--- config.mk ---
export PLATFORM = asap7
export DESIGN_NAME = uart_tx_arbiter
export DESIGN_NICKNAME = d
export VERILOG_FILES = /design/src/rtl/uart_tx_arbiter.sv
export SDC_FILE = /design/constraint.sdc
export NUM_CORES = 1
export LEC_CHECK = 0
export ABC_AREA = 0
export ABC_CLOCK_PERIOD_IN_PS = 675
export BUFFER_PORTS_ARGS = -buffer_cell BUFx2_ASAP7_75t_R
export CAP_MARGIN = 20
export CORE_ASPECT_RATIO = 1.25
export CORE_MARGIN = 3
export CORE_UTILIZATION = 52
export CORNER = WC
export CTS_CLUSTER_SIZE = 10
export DETAILED_ROUTE_END_ITERATION = 10
export GPL_TIMING_DRIVEN = 0
export PLACE_DENSITY = 0.81
export SLEW_MARGIN = 20
export SYNTH_ARGS = -nofsm -noshare
export SYNTH_HDL_FRONTEND = slang
export SYNTH_SLANG_ARGS = --single-unit
export TNS_END_PERCENT = 1
--- constraint.sdc ---
# times in ps, capacitances in fF
create_clock -name clk -period 675 [get_ports clk]
set_clock_uncertainty 5 [all_clocks]
set_input_delay 135 -clock clk [delete_from_list [all_inputs] [get_ports clk]]
set_output_delay 135 -clock clk [all_outputs]
set_load 1 [all_outputs]
--- src/rtl/uart_tx_arbiter.sv ---
// uart_tx_arbiter: round-robin byte arbiter feeding a credit-tracked UART TX FIFO
module uart_tx_arbiter #(
  parameter int NUM_REQ    = 4,
  parameter int FIFO_DEPTH = 16,
  parameter int MAX_BURST  = 8
) (
  input  logic                          clk,
  input  logic                          rst,
  input  logic [NUM_REQ-1:0]            req_valid_i,
  input  logic [NUM_REQ*8-1:0]          req_data_i,
  input  logic [NUM_REQ-1:0]            req_last_i,
  output logic [NUM_REQ-1:0]            req_ready_o,
  output logic                          tx_wr_o,
  output logic [7:0]                    tx_data_o,
  input  logic                          tx_pop_i,
  output logic [NUM_REQ-1:0]            grant_o,
  output logic [$clog2(FIFO_DEPTH):0]   credit_o,
  output logic                          credit_err_o
);
  localparam int IW = $clog2(NUM_REQ);
  localparam int BW = $clog2(MAX_BURST + 1);
  localparam int CW = $clog2(FIFO_DEPTH) + 1;
  typedef enum logic {IDLE, LOCK} state_t;
  state_t        state;
  logic [IW-1:0] rr_ptr, gidx, win, cand;
  logic [BW-1:0] burst, burst_nxt;
  logic          found, hs, pop_eff, release_now;
  int            idx;
  assign req_ready_o = (state == LOCK && credit_o != '0) ? grant_o : '0;
  assign hs          = |(req_valid_i & req_ready_o);
  assign burst_nxt   = burst + 1'b1;
  assign release_now = hs && (req_last_i[gidx] || burst_nxt == BW'(MAX_BURST));
  assign pop_eff     = tx_pop_i && credit_o != CW'(FIFO_DEPTH);
  // first valid requester at or after rr_ptr, wrapping around
  always_comb begin
    win   = rr_ptr;
    found = 1'b0;
    idx   = 0;
    cand  = '0;
    for (int i = 0; i < NUM_REQ; i++) begin
      idx  = (int'(rr_ptr) + i) % NUM_REQ;
      cand = IW'(idx);
      if (!found && req_valid_i[cand]) begin
        found = 1'b1;
        win   = cand;
      end
    end
  end
  // grant/lock FSM, burst count, credit tracking and registered FIFO push
  always_ff @(posedge clk or negedge rst) begin
    if (!rst) begin
      state        <= IDLE;
      grant_o      <= '0;
      rr_ptr       <= '0;
      gidx         <= '0;
      burst        <= '0;
      tx_wr_o      <= 1'b0;
      tx_data_o    <= '0;
      credit_o     <= CW'(FIFO_DEPTH);
      credit_err_o <= 1'b0;
    end else begin
      tx_wr_o  <= hs;
      credit_o <= credit_o - CW'(hs) + CW'(pop_eff);
      if (hs) tx_data_o <= req_data_i[{gidx, 3'b000} +: 8];
      if (tx_pop_i && !pop_eff) credit_err_o <= 1'b1;
      if (state == IDLE) begin
        if (found) begin
          state   <= LOCK;
          grant_o <= NUM_REQ'(1) << win;
          gidx    <= win;
          burst   <= '0;
        end
      end else if (hs) begin
        burst <= burst_nxt;
        if (release_now) begin
          state   <= IDLE;
          grant_o <= '0;
          rr_ptr  <= (gidx == IW'(NUM_REQ - 1)) ? '0 : gidx + 1'b1;
        end
      end
    end
  end
endmodule
--- asap7_excerpts/config.mk ---
# Some lines of asap7/config.mk
# The design's config.mk overrides what is set with ?=.
export DONT_USE_CELLS          = *x1p*_ASAP7* *xp*_ASAP7*
export DONT_USE_CELLS          += SDF* ICG*
export IO_PLACER_H             ?= M4
export IO_PLACER_V             ?= M5
export PLACE_DENSITY ?= 0.60
export MIN_ROUTING_LAYER       ?= M2
export MIN_CLK_ROUTING_LAYER   ?= M4
export MAX_ROUTING_LAYER       ?= M7
--- asap7_excerpts/tech.lef ---
# Some lines of asap7/lef/asap7_tech_1x_201209.lef
LAYER M2
  TYPE ROUTING ;
  DIRECTION HORIZONTAL ;
  WIDTH 0.018 ;
  PITCH 0.045 0.036 ;
END M2
LAYER M3
  TYPE ROUTING ;
  DIRECTION VERTICAL ;
  PITCH 0.036 ;
  WIDTH 0.018 ;
END M3
LAYER M4
  TYPE ROUTING ;
  DIRECTION HORIZONTAL ;
  PITCH 0.048 ;
  WIDTH 0.024 ;
END M4
LAYER M5
  TYPE ROUTING ;
  DIRECTION VERTICAL ;
  PITCH 0.048 ;
  WIDTH 0.024 ;
END M5
LAYER M6
  TYPE ROUTING ;
  DIRECTION HORIZONTAL ;
  PITCH 0.064 ;
  WIDTH 0.032 ;
END M6
LAYER M7
  TYPE ROUTING ;
  DIRECTION VERTICAL ;
  PITCH 0.064 ;
  WIDTH 0.032 ;
  TYPE ROUTING ;
  DIRECTION VERTICAL ;
END M7
# Some lines of asap7/lef/asap7sc7p5t_28_R_1x_220121a.lef
SITE asap7sc7p5t
  CLASS CORE ;
  SIZE 0.054 BY 0.270 ;
END asap7sc7p5t
--- asap7_excerpts/setRC.tcl ---
# Some lines of asap7/setRC.tcl
# Resistance in kohm and capacitance in fF, per um of wire. Final timing uses extracted values instead.
set_layer_rc -layer M2 -resistance 4.62311E-02 -capacitance 1.84542E-01
set_layer_rc -layer M3 -resistance 3.63251E-02 -capacitance 1.53955E-01
set_layer_rc -layer M4 -resistance 2.03083E-02 -capacitance 1.89434E-01
set_layer_rc -layer M5 -resistance 1.93005E-02 -capacitance 1.71593E-01
set_layer_rc -layer M6 -resistance 1.18619E-02 -capacitance 1.76146E-01
set_layer_rc -layer M7 -resistance 1.25311E-02 -capacitance 1.47030E-01
set_wire_rc -signal -resistance 3.23151E-02 -capacitance 1.73323E-01
set_wire_rc -clock -resistance 5.13971E-02 -capacitance 1.44549E-01
--- asap7_excerpts/cells.lib ---
/* An excerpt, not the whole library; the values are those that the flow read. It holds, for a
   selection of cell families, the type with the most instances after synthesis of run 1. It also
   covers part of the worst setup path after layout of run 1. Some of that path's arcs have their
   delay table, with only the index points near the path's slews and loads. Of an arc's conditions,
   only those that set its delay on the path are kept. All files have the units and conditions of
   the first. Everything else is left out. */
/* asap7/lib/NLDM/asap7sc7p5t_AO_RVT_SS_nldm_211120.lib.gz */
library (asap7sc7p5t_AO_RVT_SS_nldm_211120) {
  delay_model : table_lookup;
  capacitive_load_unit (1,ff);
  leakage_power_unit : "1pW";
  time_unit : "1ps";
  voltage_unit : "1V";
  nom_temperature : 100;
  nom_voltage : 0.63;
  operating_conditions (PVT_0P63V_100C) {
    process : 1;
    temperature : 100;
    voltage : 0.63;
  }
  cell (AO21x1_ASAP7_75t_R) {
    area : 0.08748;
    leakage_power () {
      value : 1595.57;
    }
    pin (Y) {
      direction : output;
      function : "(A1 * A2) + (B)";
    }
    pin (A1) {
      direction : input;
      capacitance : 0.514506;
    }
    pin (A2) {
      direction : input;
      capacitance : 0.528252;
    }
    pin (B) {
      direction : input;
      capacitance : 0.529141;
    }
  }
}
/* asap7/lib/NLDM/asap7sc7p5t_INVBUF_RVT_SS_nldm_220122.lib.gz */
library (asap7sc7p5t_INVBUF_RVT_SS_nldm_211120) {
  lu_table_template (delay_template_7x7_x1) {
    variable_1 : input_net_transition;
    variable_2 : total_output_net_capacitance;
  }
  cell (INVx1_ASAP7_75t_R) {
    area : 0.04374;
    leakage_power () {
      value : 707.158;
    }
    pin (Y) {
      direction : output;
      function : "!A";
      timing () {
        related_pin : "A";
        timing_sense : negative_unate;
        timing_type : combinational;
        cell_fall (delay_template_7x7_x1) {
          index_1 ("20, 40");
          index_2 ("0.72, 1.44");
          values ( \
            "13.3213, 17.2632", \
            "17.9629, 23.5335" \
          );
        }
      }
    }
    pin (A) {
      direction : input;
      capacitance : 0.578766;
    }
  }
}
/* asap7/lib/NLDM/asap7sc7p5t_OA_RVT_SS_nldm_211120.lib.gz */
library (asap7sc7p5t_OA_RVT_SS_nldm_211120) {
  lu_table_template (delay_template_7x7_x1) {
    variable_1 : input_net_transition;
    variable_2 : total_output_net_capacitance;
  }
  cell (OAI21x1_ASAP7_75t_R) {
    area : 0.11664;
    pin (Y) {
      direction : output;
      function : "(!A1 * !A2) + (!B)";
      timing () {
        related_pin : "B";
        timing_sense : negative_unate;
        timing_type : combinational;
        when : "(!A1 * A2)";
        cell_fall (delay_template_7x7_x1) {
          index_1 ("80, 160");
          index_2 ("2.88, 5.76, 11.52");
          values ( \
            "43.7124, 59.3138, 84.8061", \
            "58.4517, 79.5789, 112.051" \
          );
        }
      }
    }
    pin (A1) {
      direction : input;
      capacitance : 1.02824;
    }
    pin (A2) {
      direction : input;
      capacitance : 0.874367;
    }
    pin (B) {
      direction : input;
      capacitance : 1.16756;
    }
  }
}
/* asap7/lib/NLDM/asap7sc7p5t_SEQ_RVT_SS_nldm_220123.lib */
library (asap7sc7p5t_SEQ_RVT_SS_nldm_220123) {
  cell (DFFASRHQNx1_ASAP7_75t_R) {
    area : 0.37908;
    leakage_power () {
      value : 4004.39;
    }
    pin (QN) {
      direction : output;
      function : "IQN";
    }
    pin (CLK) {
      direction : input;
      capacitance : 0.433982;
    }
    pin (D) {
      direction : input;
      capacitance : 0.527811;
    }
    pin (RESETN) {
      direction : input;
      capacitance : 0.704025;
    }
    pin (SETN) {
      direction : input;
      capacitance : 1.02641;
    }
    ff (IQN,IQNN) {
      clear : "!SETN";
      clocked_on : "CLK";
      next_state : "!D";
      preset : "!RESETN";
    }
  }
}
/* asap7/lib/NLDM/asap7sc7p5t_SIMPLE_RVT_SS_nldm_211120.lib.gz */
library (asap7sc7p5t_SIMPLE_RVT_SS_nldm_211120) {
  lu_table_template (delay_template_7x7_x1) {
    variable_1 : input_net_transition;
    variable_2 : total_output_net_capacitance;
  }
  cell (AND2x2_ASAP7_75t_R) {
    area : 0.08748;
    leakage_power () {
      value : 2258.46;
    }
    pin (Y) {
      direction : output;
      function : "(A * B)";
    }
    pin (A) {
      direction : input;
      capacitance : 0.447496;
    }
    pin (B) {
      direction : input;
      capacitance : 0.490388;
    }
  }
  cell (AND4x2_ASAP7_75t_R) {
    area : 0.11664;
    pin (Y) {
      direction : output;
      function : "(A * B * C * D)";
      timing () {
        related_pin : "C";
        timing_sense : positive_unate;
        timing_type : combinational;
        cell_fall (delay_template_7x7_x1) {
          index_1 ("80, 160, 320");
          index_2 ("1.44, 2.88");
          values ( \
            "49.755, 54.4839", \
            "63.5284, 68.8622", \
            "80.7557, 86.7046" \
          );
        }
      }
    }
    pin (A) {
      direction : input;
      capacitance : 0.551918;
    }
    pin (B) {
      direction : input;
      capacitance : 0.510145;
    }
    pin (C) {
      direction : input;
      capacitance : 0.506516;
    }
    pin (D) {
      direction : input;
      capacitance : 0.524189;
    }
  }
  cell (FAx1_ASAP7_75t_R) {
    area : 0.20412;
    pin (CON) {
      direction : output;
      function : "(!A * !B) + (!A * !CI) + (!B * !CI)";
      timing () {
        related_pin : "B";
        timing_sense : negative_unate;
        timing_type : combinational;
        when : "(!A * CI)";
        cell_rise (delay_template_7x7_x1) {
          index_1 ("10, 20, 40, 80");
          index_2 ("1.44, 2.88");
          values ( \
            "42.1087, 60.6915", \
            "44.8425, 63.7825", \
            "50.8346, 69.5097", \
            "63.4268, 82.0602" \
          );
        }
      }
    }
    pin (SN) {
      direction : output;
      function : "(A * B * !CI) + (A * !B * CI) + (!A * B * CI) + (!A * !B * !CI)";
    }
    pin (A) {
      direction : input;
      capacitance : 1.68142;
    }
    pin (B) {
      direction : input;
      capacitance : 1.83977;
    }
    pin (CI) {
      direction : input;
      capacitance : 1.3961;
    }
  }
  cell (NAND2x1_ASAP7_75t_R) {
    area : 0.08748;
    pin (Y) {
      direction : output;
      function : "(!A) + (!B)";
      timing () {
        related_pin : "A";
        timing_sense : negative_unate;
        timing_type : combinational;
        cell_fall (delay_template_7x7_x1) {
          index_1 ("10, 20");
          index_2 ("1.44, 2.88");
          values ( \
            "15.2586, 21.6163", \
            "18.1063, 24.5065" \
          );
        }
      }
    }
    pin (A) {
      direction : input;
      capacitance : 0.924899;
    }
    pin (B) {
      direction : input;
      capacitance : 0.924444;
    }
  }
  cell (XNOR2x2_ASAP7_75t_R) {
    area : 0.16038;
    pin (Y) {
      direction : output;
      function : "(A * B) + (!A * !B)";
      timing () {
        related_pin : "B";
        timing_sense : negative_unate;
        timing_type : combinational;
        when : "!A";
        cell_rise (delay_template_7x7_x1) {
          index_1 ("10, 20");
          index_2 ("1.44, 2.88");
          values ( \
            "43.8185, 49.056", \
            "46.7809, 52.0103" \
          );
        }
      }
    }
    pin (A) {
      direction : input;
      capacitance : 0.902191;
    }
    pin (B) {
      direction : input;
      capacitance : 0.858791;
    }
  }
}
Word level (Yosys, flattened, before mapping)
Index checks and enable logic that the tools add are counted.
{"block": "op_classes", "eq_ne": 5, "mux": 30, "n_lt_le_gt_ge": 5, "shifts": 2, "addsub": 7, "n_reduce_logical": 19, "n_bitwise": 2}
{"op": "4-bit two-way mux", "n": 8}
{"op": "32-bit by 6-bit variable part select with 8-bit output", "n": 1}
{"op": "2-bit by 3-bit < comparator with 1-bit output, second input constant", "n": 5}
{"op": "1-bit two-way mux", "n": 13}
{"op": "1-bit binary-select mux with 2-bit select", "n": 5}
{"op": "2-bit two-way mux", "n": 4}
{"op": "1-bit logical AND", "n": 7}
{"op": "3-bit AND reduction", "n": 2}
{"op": "5-bit by 1-bit adder with 5-bit output", "n": 1}
{"op": "5-bit inequality test, second input constant", "n": 1}
{"op": "5-bit nonzero test", "n": 1}
{"op": "5-bit by 1-bit subtractor with 5-bit output", "n": 1}
{"op": "2-bit by 1-bit adder with 2-bit output, second input constant", "n": 2}
{"op": "2-bit adder, second input constant", "n": 2}
{"op": "4-bit by 1-bit adder with 4-bit output, second input constant", "n": 1}
{"op": "4-bit AND", "n": 1}
{"op": "4-bit equality test, second input constant", "n": 1}
{"op": "1-bit logical NOT", "n": 4}
{"op": "2-bit by 1-bit inequality test with 1-bit output, second input constant", "n": 2}
{"op": "2-bit AND reduction", "n": 2}
{"op": "4-bit OR reduction", "n": 1}
{"op": "1-bit by 2-bit left shift with 4-bit output, first input constant", "n": 1}
{"op": "2-bit equality test, second input constant", "n": 1}
{"op": "2-bit nonzero test", "n": 1}
{"op": "2 further kinds", "n": 2}
{"block": "totals", "elab_cells": 79, "inputBits": 43, "out_inout_bits": 23, "reg_bits": 28}

Logic depth before layout (Yosys ltp)
Gate-level depths: netlist of run 1.
{"block": "logic_depth", "ltp_word": 15, "depth_mapped": 11, "ltp_nobuf": 10}

Worst setup path before layout of run 1
Ideal clock, no wire load.
{"block": "synth_path", "path_kind": "register to register", "start": "register credit_o[1]", "end": "register credit_o[4]", "t_required_ps": 635.7, "t_arrival_ps": 539.6, "path_stages_with_launch": 11, "path_buffers": 0, "path_slack_ps": 96.1, "period_less_slack_ps": 578.9, "setup_ps": 34.3, "path_cell_list": "DFFASRHQNx1 -> AND4x2 -> AOI21x1 -> OAI21x1 -> XNOR2x2 -> NOR2x1 -> FAx1 -> AND4x1 -> INVx1 -> AND2x2 -> XNOR2x2"}
{"block": "synth_between", "elab_chain_len": 7, "elab_cells_between_ends": 9, "classes_between": "2 x add/sub; 1 x eq/ne; 1 x mux; 1 x bitwise; 4 x reduce/logical"}
{"element": "start: declaration", "line": "17", "text": "output logic [$clog2(FIFO_DEPTH):0] credit_o,"}
{"element": "start signal: assignment", "line": "59", "text": "credit_o <= CW'(FIFO_DEPTH);"}
{"element": "start signal: assignment", "line": "63", "text": "credit_o <= credit_o - CW'(hs) + CW'(pop_eff);"}
{"element": "5-bit nonzero test", "line": "29", "text": "assign req_ready_o = (state == LOCK && credit_o != '0) ? grant_o : '0;"}
{"element": "1-bit logical AND", "line": "29"}
{"element": "4-bit two-way mux", "line": "29"}
{"element": "4-bit AND", "line": "30", "text": "assign hs = |(req_valid_i & req_ready_o);"}
{"element": "4-bit OR reduction", "line": "30"}
{"element": "5-bit by 1-bit subtractor with 5-bit output", "line": "63"}
{"element": "5-bit by 1-bit adder with 5-bit output (*)", "line": "63"}
Mark *: on every way between the ends. The rest lies on a longest branch, timed or not.
A chain may end at the register's enable or synchronous reset.

Final worst setup path of run 1
{"block": "layout_path", "start": "register credit_o[1]", "end": "register credit_o[4]"}
{"block": "layout_between", "elab_chain_len": 7, "elab_cells_between_ends": 9, "classes_between": "2 x add/sub; 1 x eq/ne; 1 x mux; 1 x bitwise; 4 x reduce/logical"}
{"element": "5-bit nonzero test", "line": "29"}
{"element": "1-bit logical AND", "line": "29"}
{"element": "4-bit two-way mux", "line": "29"}
{"element": "4-bit AND", "line": "30"}
{"element": "4-bit OR reduction", "line": "30"}
{"element": "net hs", "line": "27", "text": "logic found, hs, pop_eff, release_now;"}
{"element": "5-bit by 1-bit subtractor with 5-bit output", "line": "63"}
{"element": "5-bit by 1-bit adder with 5-bit output", "line": "63"}
The timed path passes the listed nets, and every way through them passes these cells.

The excerpt's cells in the synthesized netlist of run 1
{"lib_cell": "AO21x1", "n": 34, "total_area_um2": 2.974}
{"lib_cell": "INVx1", "n": 30, "total_area_um2": 1.312}
{"lib_cell": "DFFASRHQNx1", "n": 28, "total_area_um2": 10.614}
{"lib_cell": "AND2x2", "n": 23, "total_area_um2": 2.012}
{"lib_cell": "XNOR2x2", "n": 5, "total_area_um2": 0.802}
{"lib_cell": "NAND2x1", "n": 4, "total_area_um2": 0.350}
{"lib_cell": "FAx1", "n": 1, "total_area_um2": 0.204}
{"lib_cell": "AND4x2", "n": 1, "total_area_um2": 0.117}
{"lib_cell": "OAI21x1", "n": 1, "total_area_um2": 0.117}
{"lib_cell": "other types (22)", "n": 82, "total_area_um2": 8.573}
{"lib_cell": "total", "n": 209, "total_area_um2": 27.075}

Cell delays on the worst setup path of the routed design of run 1
With extracted wires. A load is pins plus wire; the timer also models wire resistance, so a delay can differ from the table's value at that load.
{"block": "layout_path_start", "path_kind": "register to register", "launch_clk_at_ps": 77.6}
{"lib_cell": "DFFASRHQNx1", "arc": "CLK->QN", "edges": "rise->fall", "wire_delay_in_ps": 0.0, "input_transition_ps": 73.2, "fanout": 8, "output_load_fF": 6.40, "cell_delay_ps": 149.4, "out_arrival_ps": 226.9}
{"lib_cell": "AND4x2", "arc": "C->Y", "edges": "fall->fall", "wire_delay_in_ps": 0.4, "input_transition_ps": 95.4, "fanout": 3, "output_load_fF": 2.30, "cell_delay_ps": 55.2, "out_arrival_ps": 282.5}
{"lib_cell": "AOI21x1", "arc": "A2->Y", "edges": "fall->rise", "wire_delay_in_ps": 0.3, "input_transition_ps": 20.9, "fanout": 5, "output_load_fF": 4.06, "cell_delay_ps": 40.0, "out_arrival_ps": 322.8}
{"lib_cell": "OAI21x1", "arc": "B->Y", "edges": "rise->fall", "wire_delay_in_ps": 1.0, "input_transition_ps": 82.5, "fanout": 9, "output_load_fF": 9.05, "cell_delay_ps": 73.3, "out_arrival_ps": 397.0}
{"lib_cell": "INVx4", "arc": "A->Y", "edges": "fall->rise", "wire_delay_in_ps": 2.8, "input_transition_ps": 104.5, "fanout": 6, "output_load_fF": 4.76, "cell_delay_ps": 34.4, "out_arrival_ps": 434.3}
{"lib_cell": "BUFx12f", "arc": "A->Y", "edges": "rise->rise", "wire_delay_in_ps": 0.5, "input_transition_ps": 45.3, "fanout": 10, "output_load_fF": 7.58, "cell_delay_ps": 34.7, "out_arrival_ps": 469.5}
{"lib_cell": "NAND2x1", "arc": "A->Y", "edges": "rise->fall", "wire_delay_in_ps": 2.6, "input_transition_ps": 19.6, "fanout": 1, "output_load_fF": 1.90, "cell_delay_ps": 20.0, "out_arrival_ps": 492.0}
{"lib_cell": "FAx1", "arc": "B->CON", "edges": "fall->rise", "wire_delay_in_ps": 0.1, "input_transition_ps": 28.5, "fanout": 3, "output_load_fF": 2.12, "cell_delay_ps": 56.3, "out_arrival_ps": 548.4}
{"lib_cell": "AND4x1", "arc": "D->Y", "edges": "rise->rise", "wire_delay_in_ps": 0.1, "input_transition_ps": 99.9, "fanout": 1, "output_load_fF": 0.61, "cell_delay_ps": 56.3, "out_arrival_ps": 604.8}
{"lib_cell": "INVx1", "arc": "A->Y", "edges": "rise->fall", "wire_delay_in_ps": 0.0, "input_transition_ps": 23.3, "fanout": 1, "output_load_fF": 0.47, "cell_delay_ps": 12.6, "out_arrival_ps": 617.4}
{"lib_cell": "AND2x2", "arc": "A->Y", "edges": "fall->fall", "wire_delay_in_ps": 0.0, "input_transition_ps": 11.3, "fanout": 1, "output_load_fF": 0.82, "cell_delay_ps": 29.8, "out_arrival_ps": 647.2}
{"lib_cell": "XNOR2x2", "arc": "B->Y", "edges": "fall->rise", "wire_delay_in_ps": 0.1, "input_transition_ps": 12.3, "fanout": 1, "output_load_fF": 0.58, "cell_delay_ps": 41.3, "out_arrival_ps": 688.7}
{"block": "layout_capture", "t_arrival_ps": 688.7, "t_required_ps": 731.8, "path_slack_ps": 43.1}

==> results.yml, run 1 <==
synth:
  synth.avg_cell_area_um2: 0.1295
  synth_comb_area_leader: "compound AO/OA/AOI/OAI gates"
  ys_types: 31
  synthXorXnorAreaFrac: 0.03554
  yosysWarnings: 1
  netlist_area_um2: 27.08
  ys_seq_elements: 28
  yosys.area_share.simple: 0.2122
  synthAdderAreaFrac: 0.007539
  yosysSeqAreaShare: 0.3920
  synthCells: 209
  synth_compound_area_frac: 0.2558
routing:
  vias: 2206
  drc: 0
  avgRoutedWirePerCell_um: 1.867
  drt-pass1-iter-count: 4
  dr_wl_m3_um: 289
  wl_m2_um: 200
  drt-total-wl_um: 674
  dr_wl_m4_um: 76
  postRouteAntennaNets: 0
  viasPerCell: 6.111
  dr.max_layer_used: "M5"
  drt_iter0_drc: 67
finish:
  layout_common_cells: "BUFx2 (79), AO21x1 (34), INVx1 (30)"
  nNetsFinal: 350
  syn_to_final_growth_pct: 29.35
  drive_gt1_frac: 0.4623
  antenna_cells: 0
  layout_commonest_cell: "BUFx2"
  final_util: 0.7209
grt:
  grt_pass1_wl_um: 1044
  grtUsageTotal: 0.04702
  grt-ovfl-total: 0
  grt_max_degree: 29
  grt_pass1_vias: 2132
timing:
  setup_violations: 0
  tns_ps: 0
  timing.slew.headroom: 0.4230
  drv_slew: 0
  max_freq_mhz: 1582
  rsz0062_at_grt: "no"
  worst_pin_slew_ps: 184.6
  hold_viol_final: 0
  post-route-min-period_ps: 631.9
  finalCritPeriodShare: 0.9362
setup_path:
  crit_required_ps: 732
  reg2reg_from: "credit_o[1]$_DFF_PN0_"
  cp.arrival_ps: 689
  worstSetupEndpointType: "flop"
  r2r_cells: 11
  crit_start: "credit_o[1]$_DFF_PN0_"
  start_kind: "flop"
  cp_max_fo: 10
  crit_type: "reg -> reg"
floorplan:
  core_area_um2: 48.58
  die_width_um: 12.45
  start_util: 0.5573
  placementRows: 28
  dieHeight_um: 14.07
  io_pins: 66
  die_area_um2: 175.2
clock_tree:
  cts.reportedPaths.clkPinSlew_ps: 73
  postCtsSetupBuffers: 0
  clockRootBuffer: "BUFx2"
  cts_buffers: 3
  cts_tree: "done"
  hold_buffers: 0
  clk_latency_ps: 78
  cts_buffer_depth: 2
  cts.htree.levels: 1
  numClockSinks: 28
  post_cts_resized: 0
worst_hold_path:
  hp-class: "in -> async"
placed_design:
  numPortBuffers: 65
  gp_congestion: 0.5031
  hpwlAfterDp_um: 566.4
power:
  power-per-cell-area_nw_per_um2: 7345
  ir_drop_uv: 1835
  power.leakage_nw: 353.6
outcome:
  outcome: "finished clean"
run:
  cap_violations: 0
[power by group]
group	total, W	leakage [nW]	switching [W]	internal [W]
Sequential	0.0000762	64.8	0.0000134	0.0000628
Clock	0.0000188	6.13	0.0000113	0.00000752
Combinational	0.000162	283	0.0000734	0.0000885
[sequential cells by signal (all words and copies together) (netlist names)]
register,cells
credit_o,5
tx_wr_o,1
gidx,2
burst,4
state,1
tx_data_o,8
rr_ptr,2
grant_o,4
credit_err_o,1
[cell usage after synthesis]
library cell  count  area [um^2]
OR2x2            11       0.9623
INVx1            30        1.312
OA21x2            2       0.2041
OA211x2          10        1.166
TIEHIx1           1      0.04374
AOI21x1           6       0.6998
AO21x1           34        2.974
INVx4             1      0.08748
NOR2x1            3       0.2624
AO32x1            5       0.5832
OAI21x1           1       0.1166
AND4x1            2       0.2041
AO22x2            1       0.1458
XOR2x2            1       0.1604
XNOR2x2           5       0.8019
INVx2             2       0.1166
AO21x2            3       0.3062
BUFx12f           1       0.2624
AO22x1            4       0.5249
NOR3x1            2       0.3208
AND3x1            7       0.6124
AOI221x1          1       0.2041
NAND3x1           2       0.3208
OR3x1             2       0.1750
OR4x1             4       0.4082
NAND2x1           4       0.3499
AND4x2            1       0.1166
DFFASRHQNx1      28        10.61
BUFx2            11       0.8019
AND2x2           23        2.012
FAx1              1       0.2041
[cells by family (layout without fill, tap and decap cells)]
| kind of cell | count (synthesis) | count (layout) |
|---|---|---|
| AO/OA/AOI/OAI | 67 | 67 |
| XOR/XNOR | 6 | 6 |
| adder cells (fa/ha/maj) | 1 | 1 |
| buffers and inverters | 45 | 114 |
| flip-flops | 28 | 28 |
| other | 1 | 28 |
| AND/OR/NAND/NOR | 61 | 61 |
[final timing paths]
kind | to | slack [ps]
min | credit_o[2]$_DFF_PN0_ | 71
max | credit_o[4]$_DFF_PN1_ | 43
min reg2reg | credit_err_o$_DFFE_PN0P_ | 93
max in group asynchronous | credit_o[4]$_DFF_PN1_ | 505
min in group clk | credit_err_o$_DFFE_PN0P_ | 71
max reg2reg | credit_o[4]$_DFF_PN1_ | 43
[per-stage QoR]
step	hold WS, ps	instances	power (W)	cell area [um^2]	setup WS [ps]
floorplan	87.16	236	0.0002067	28.26	96.12
global placement	92.93	357	0.0002397	34.63	52.51
detailed placement	96.04	357	0.0002413	34.63	52.12
CTS	71.86	361	0.0002595	35.02	45.78
global route	65.02	361	0.0002706	35.02	16.14
finish	70.88	361	0.0002572	35.02	43.08
[area by class of cell]
class	count	area, um^2
fill	302	13.56
clock buffer	4	0.3937
sequential	28	10.61
tap	56	1.633
timing repair buffer	65	4.739
buffer	12	1.064
inverter	33	1.516
multi-input combinational	135	13.84
tie	28	1.225
[worst max-delay path: stages, from the launching register on]
cell and delay [ps]:
DFFASRHQNx1 149, AND4x2 55, AOI21x1 40, OAI21x1 73, INVx4 34, BUFx12f 35, NAND2x1 20, FAx1 56
AND4x1 56, INVx1 13, AND2x2 30, XNOR2x2 41
[per-layer routing]
layer | GRT usage | vias up
M5 | 0.04170 | 0
M6 | 0 | 0
M2 | 0.07977 | 1145
M4 | 0.02791 | 70
M7 | 0 | -
M3 | 0.08486 | 128
M1 | - | 863
No activity file was read; power rests on OpenSTA's default activity.
==> run 2, diff against run 1 <==
MAX_ROUTING_LAYER = M5   (was not set)
==> results.yml, run 2 (synthesis gave the netlist of run 1 again) <==
floorplan:
  core_area_um2: 48.58
  start_util: 0.5573
  die_area_um2: 175.2
  dieHeight_um: 14.07
  io_pins: 66
  placementRows: 28
  die_width_um: 12.45
power:
  power-per-cell-area_nw_per_um2: 7346
  ir_drop_uv: 1835
  power.leakage_nw: 353.6
timing:
  timing.slew.headroom: 0.4218
  setup_violations: 0
  worst_pin_slew_ps: 185.0
  finalCritPeriodShare: 0.9352
  hold_viol_final: 0
  rsz0062_at_grt: "no"
  post-route-min-period_ps: 631.3
  hold_ws_ps: 71.31
  tns_ps: 0
  max_freq_mhz: 1584
  drv_slew: 0
worst_hold_path:
  hp-class: "in -> reg"
routing:
  drc: 0
  postRouteAntennaNets: 0
  avgRoutedWirePerCell_um: 1.873
  drt-total-wl_um: 676
  viasPerCell: 6.080
  drt-pass1-iter-count: 2
  drt_iter0_drc: 64
  vias: 2195
setup_path:
  crit_type: "reg -> reg"
  cp.arrival_ps: 688
  crit_required_ps: 731
  worstSetupEndpointType: "flop"
  cp_max_fo: 10
  start_kind: "flop"
finish:
  nNetsFinal: 350
  syn_to_final_growth_pct: 29.35
  largest_register: "tx_data_o"
  layout_common_cells: "BUFx2 (79), AO21x1 (34), INVx1 (30)"
  drive_gt1_frac: 0.4623
  fillers: 302
  layout_commonest_cell: "BUFx2"
  antenna_cells: 0
  reg_top3: "tx_data_o: 8 flops, credit_o: 5 flops"
  largest_reg_flops: 8
grt:
  grtUsageTotal: 0.06119
  grt_pass1_wl_um: 1048
  grt_pass1_vias: 2092
  grt_max_degree: 29
  grt-ovfl-total: 0
clock_tree:
  post_cts_resized: 0
  cts_tree: "done"
  numClockSinks: 28
  cts_buffer_depth: 2
  cts.htree.levels: 1
  cts_buffers: 3
  postCtsSetupBuffers: 0
  clk_latency_ps: 78
  cts.reportedPaths.clkPinSlew_ps: 72
  hold_buffers: 0
  clockRootBuffer: "BUFx2"
run:
  cap_violations: 0
placed_design:
  numPortBuffers: 65
  gp_congestion: 0.5471
  hpwlAfterDp_um: 566.4
outcome:
  outcome: "finished clean"
## run 2: final cells by class
class | instances | area (um^2) | share of cell area
Sequential cell | 28 | 10.61 | 0.3031
Multi-Input combinational cell | 135 | 13.84 | 0.3951
Clock buffer | 4 | 0.3937 | 0.01124
Buffer | 12 | 1.064 | 0.03039
Tap cell | 56 | 1.633 | 0.04663
Inverter | 33 | 1.516 | 0.04330
Timing Repair Buffer | 65 | 4.739 | 0.1353
Tie cell | 28 | 1.225 | 0.03497
## run 2: where the power goes
part / internal (W) / total, W / switching [W]
Combinational: 0.0000885 / 0.000162 / 0.0000735
Clock: 0.00000752 / 0.0000187 / 0.0000112
Sequential: 0.0000628 / 0.0000762 / 0.0000134
## run 2: per-stage QoR
stage            util  setup slack (ps)  area (um^2)  instances  power [W]
2_1_floorplan       -             96.12        28.26        236  0.0002067
3_3_place_gp   0.7128             52.42        34.63        357  0.0002397
3_5_place_dp   0.7128             52.03        34.63        357  0.0002413
4_1_cts        0.7209             45.68        35.02        361  0.0002595
5_1_grt        0.7209             17.07        35.02        361  0.0002706
6_report       0.7209             43.74        35.02        361  0.0002573
## run 2: final timing paths
kind,to,start,slack [ps],depth (start not counted)
setup reg to reg,credit_o[4]$_DFF_PN1_,credit_o[1]$_DFF_PN0_,44,11
hold / removal,credit_err_o$_DFFE_PN0P_,tx_pop_i,71,2
min in group asynchronous,credit_o[2]$_DFF_PN0_,rst,72,1
hold reg to reg,credit_err_o$_DFFE_PN0P_,credit_err_o$_DFFE_PN0P_,93,2
setup / recovery,credit_o[4]$_DFF_PN1_,credit_o[1]$_DFF_PN0_,44,11
max in group asynchronous,credit_o[4]$_DFF_PN1_,rst,505,1
## run 2: worst max-delay path, cell delays in order, from the launching register on
cell	delay [ps]
DFFASRHQNx1	149
AND4x2	55
AOI21x1	40
OAI21x1	73
INVx4	34
BUFx12f	35
NAND2x1	20
FAx1	56
AND4x1	56
INVx1	13
AND2x2	30
XNOR2x2	41
## run 2: routing by layer
metal | GRT usage | up-vias | routed length (um)
M5 | 0.03359 | 0 | 94
M1 | - | 863 | -
M2 | 0.08118 | 1157 | 204
M4 | 0.02676 | 56 | 71
M3 | 0.09038 | 119 | 306
M6 | - | 0 | 0
M7 | - | - | 0
==> run 3, diff against run 2 <==
CORE_MARGIN = 1.2   (was 3)
==> results.yml, run 3 (synthesis gave the netlist of run 1 again) <==
placed_design:
  gp_congestion: 0.5254
  numPortBuffers: 65
  hpwlAfterDp_um: 439.5
  pre_cts_ws_ps: 56.50
setup_path:
  cp_num_buf_inv: 3
  crit_family: "simple AND/OR/NAND/NOR gates"
  cp.arrival_ps: 684
  max_stage_delay_ps: 149
  crit_chain: "AND4x2 -> AOI21x1 -> OAI21x1 -> INVx4 -> BUFx12f -> NAND2x1 -> FAx1 -> AND4x1 -> INVx1 -> AND2x2 -> XNOR2x2"
  cp_max_fo: 10
  cp_slowest_cell: "DFFASRHQNx1"
  worstSetupEndpointType: "flop"
  crit_required_ps: 732
  crit_type: "reg -> reg"
  start_kind: "flop"
grt:
  grt_pass1_vias: 2093
  grtUsageTotal: 0.09459
  grt-ovfl-total: 0
  grt_max_degree: 29
  grt_pass1_wl_um: 886
routing:
  postRouteAntennaNets: 0
  avgRoutedWirePerCell_um: 1.490
  drt-pass1-iter-count: 2
  drt-total-wl_um: 541
  drt_iter0_drc: 45
  viasPerCell: 5.846
  drc: 0
  vias: 2122
clock_tree:
  cts_buffers: 3
  hold_buffers: 0
  cts.reportedPaths.clkPinSlew_ps: 75
  post_cts_resized: 0
  clockRootBuffer: "BUFx2"
  cts_tree: "done"
  numClockSinks: 28
  postCtsSetupBuffers: 0
  cts.htree.levels: 1
  clk_latency_ps: 78
  cts_buffer_depth: 2
timing:
  max_freq_mhz: 1595
  hold_viol_final: 0
  setup_violations: 0
  post-route-min-period_ps: 626.8
  fin_ws_ps: 48.15
  timing.slew.headroom: 0.3890
  worst_pin_slew_ps: 195.5
  finalCritPeriodShare: 0.9287
  rsz0062_at_grt: "no"
  drv_slew: 0
  tns_ps: 0
finish:
  antenna_cells: 0
  nNetsFinal: 350
  reg_top3: "tx_data_o: 8 flops, credit_o: 5 flops"
  layout_common_cells: "BUFx2 (79), AO21x1 (34), INVx1 (30)"
  largest_register: "tx_data_o"
  layout_commonest_cell: "BUFx2"
  syn_to_final_growth_pct: 29.19
  largest_reg_flops: 8
  drive_gt1_frac: 0.4623
floorplan:
  start_util: 0.5427
  dieHeight_um: 10.47
  die_width_um: 8.853
  io_pins: 66
  die_area_um2: 92.66
  placementRows: 29
  core_area_um2: 49.89
run:
  cap_violations: 0
power:
  power.leakage_nw: 351.4
  ir_drop_uv: 1640
  power-per-cell-area_nw_per_um2: 7232
worst_hold_path:
  hp-class: "in -> reg"
outcome:
  outcome: "finished clean"
[run 3: changes by cell type in the layout (fill, tap and decap cells not counted)]
cell	before	now
BUFx8	1	0
INVx3	0	1
[run 3: stage by stage]
step | instance area [um^2] | cells | utilization | hold slack (ps) | total power [W]
finish | 34.98 | 363 | 0.7011 | 68.49 | 0.0002530
global route | 34.98 | 363 | 0.7011 | 66.08 | 0.0002655
global placement | 34.69 | 359 | 0.6952 | 93.06 | 0.0002376
floorplan | 28.26 | 236 | - | 87.16 | 0.0002067
detailed placement | 34.69 | 359 | 0.6952 | 93.87 | 0.0002392
CTS | 34.98 | 363 | 0.7011 | 67.55 | 0.0002546
[run 3: report_power, final]
group	leakage, nW	switching [W]	internal, W
logic	283	0.0000721	0.0000885
registers	64.8	0.0000134	0.0000628
clock network	3.89	0.0000116	0.00000418
total	351	0.0000972	0.000155
[run 3: cell type report]
type,instances,area [um^2]
fill,308,14.92
multi-input combinational,135,13.84
sequential,28,10.61
timing repair buffer,65,4.739
tap,58,1.691
inverter,33,1.516
tie,28,1.225
buffer,12,1.064
clock buffer,3,0.2187
clock inverter,1,0.07290
[run 3: final timing paths]
path,start,endpoint,slack (ps),cells past startpoint
min,tx_pop_i,credit_err_o$_DFFE_PN0P_,68,2
min reg2reg,credit_err_o$_DFFE_PN0P_,credit_err_o$_DFFE_PN0P_,90,2
max reg2reg,credit_o[1]$_DFF_PN0_,credit_o[4]$_DFF_PN1_,48,11
max in group asynchronous,rst,credit_o[4]$_DFF_PN1_,495,1
max,credit_o[1]$_DFF_PN0_,credit_o[4]$_DFF_PN1_,48,11
min in group asynchronous,rst,grant_o[2]$_DFFE_PN0P_,71,1
[run 3: routing by layer]
layer,routed length (um),track usage
M7,0,-
M6,0,-
M5,27,0.02777
M4,58,0.03025
M3,261,0.1482
M2,193,0.1475
[run 3: worst reg2reg max path, stage delays in order, from the launching register on]
cell	delay [ps]
DFFASRHQNx1	149
AND4x2	55
AOI21x1	38
OAI21x1	71
INVx4	39
BUFx12f	36
NAND2x1	20
FAx1	57
AND4x1	57
INVx1	13
AND2x2	30
XNOR2x2	41
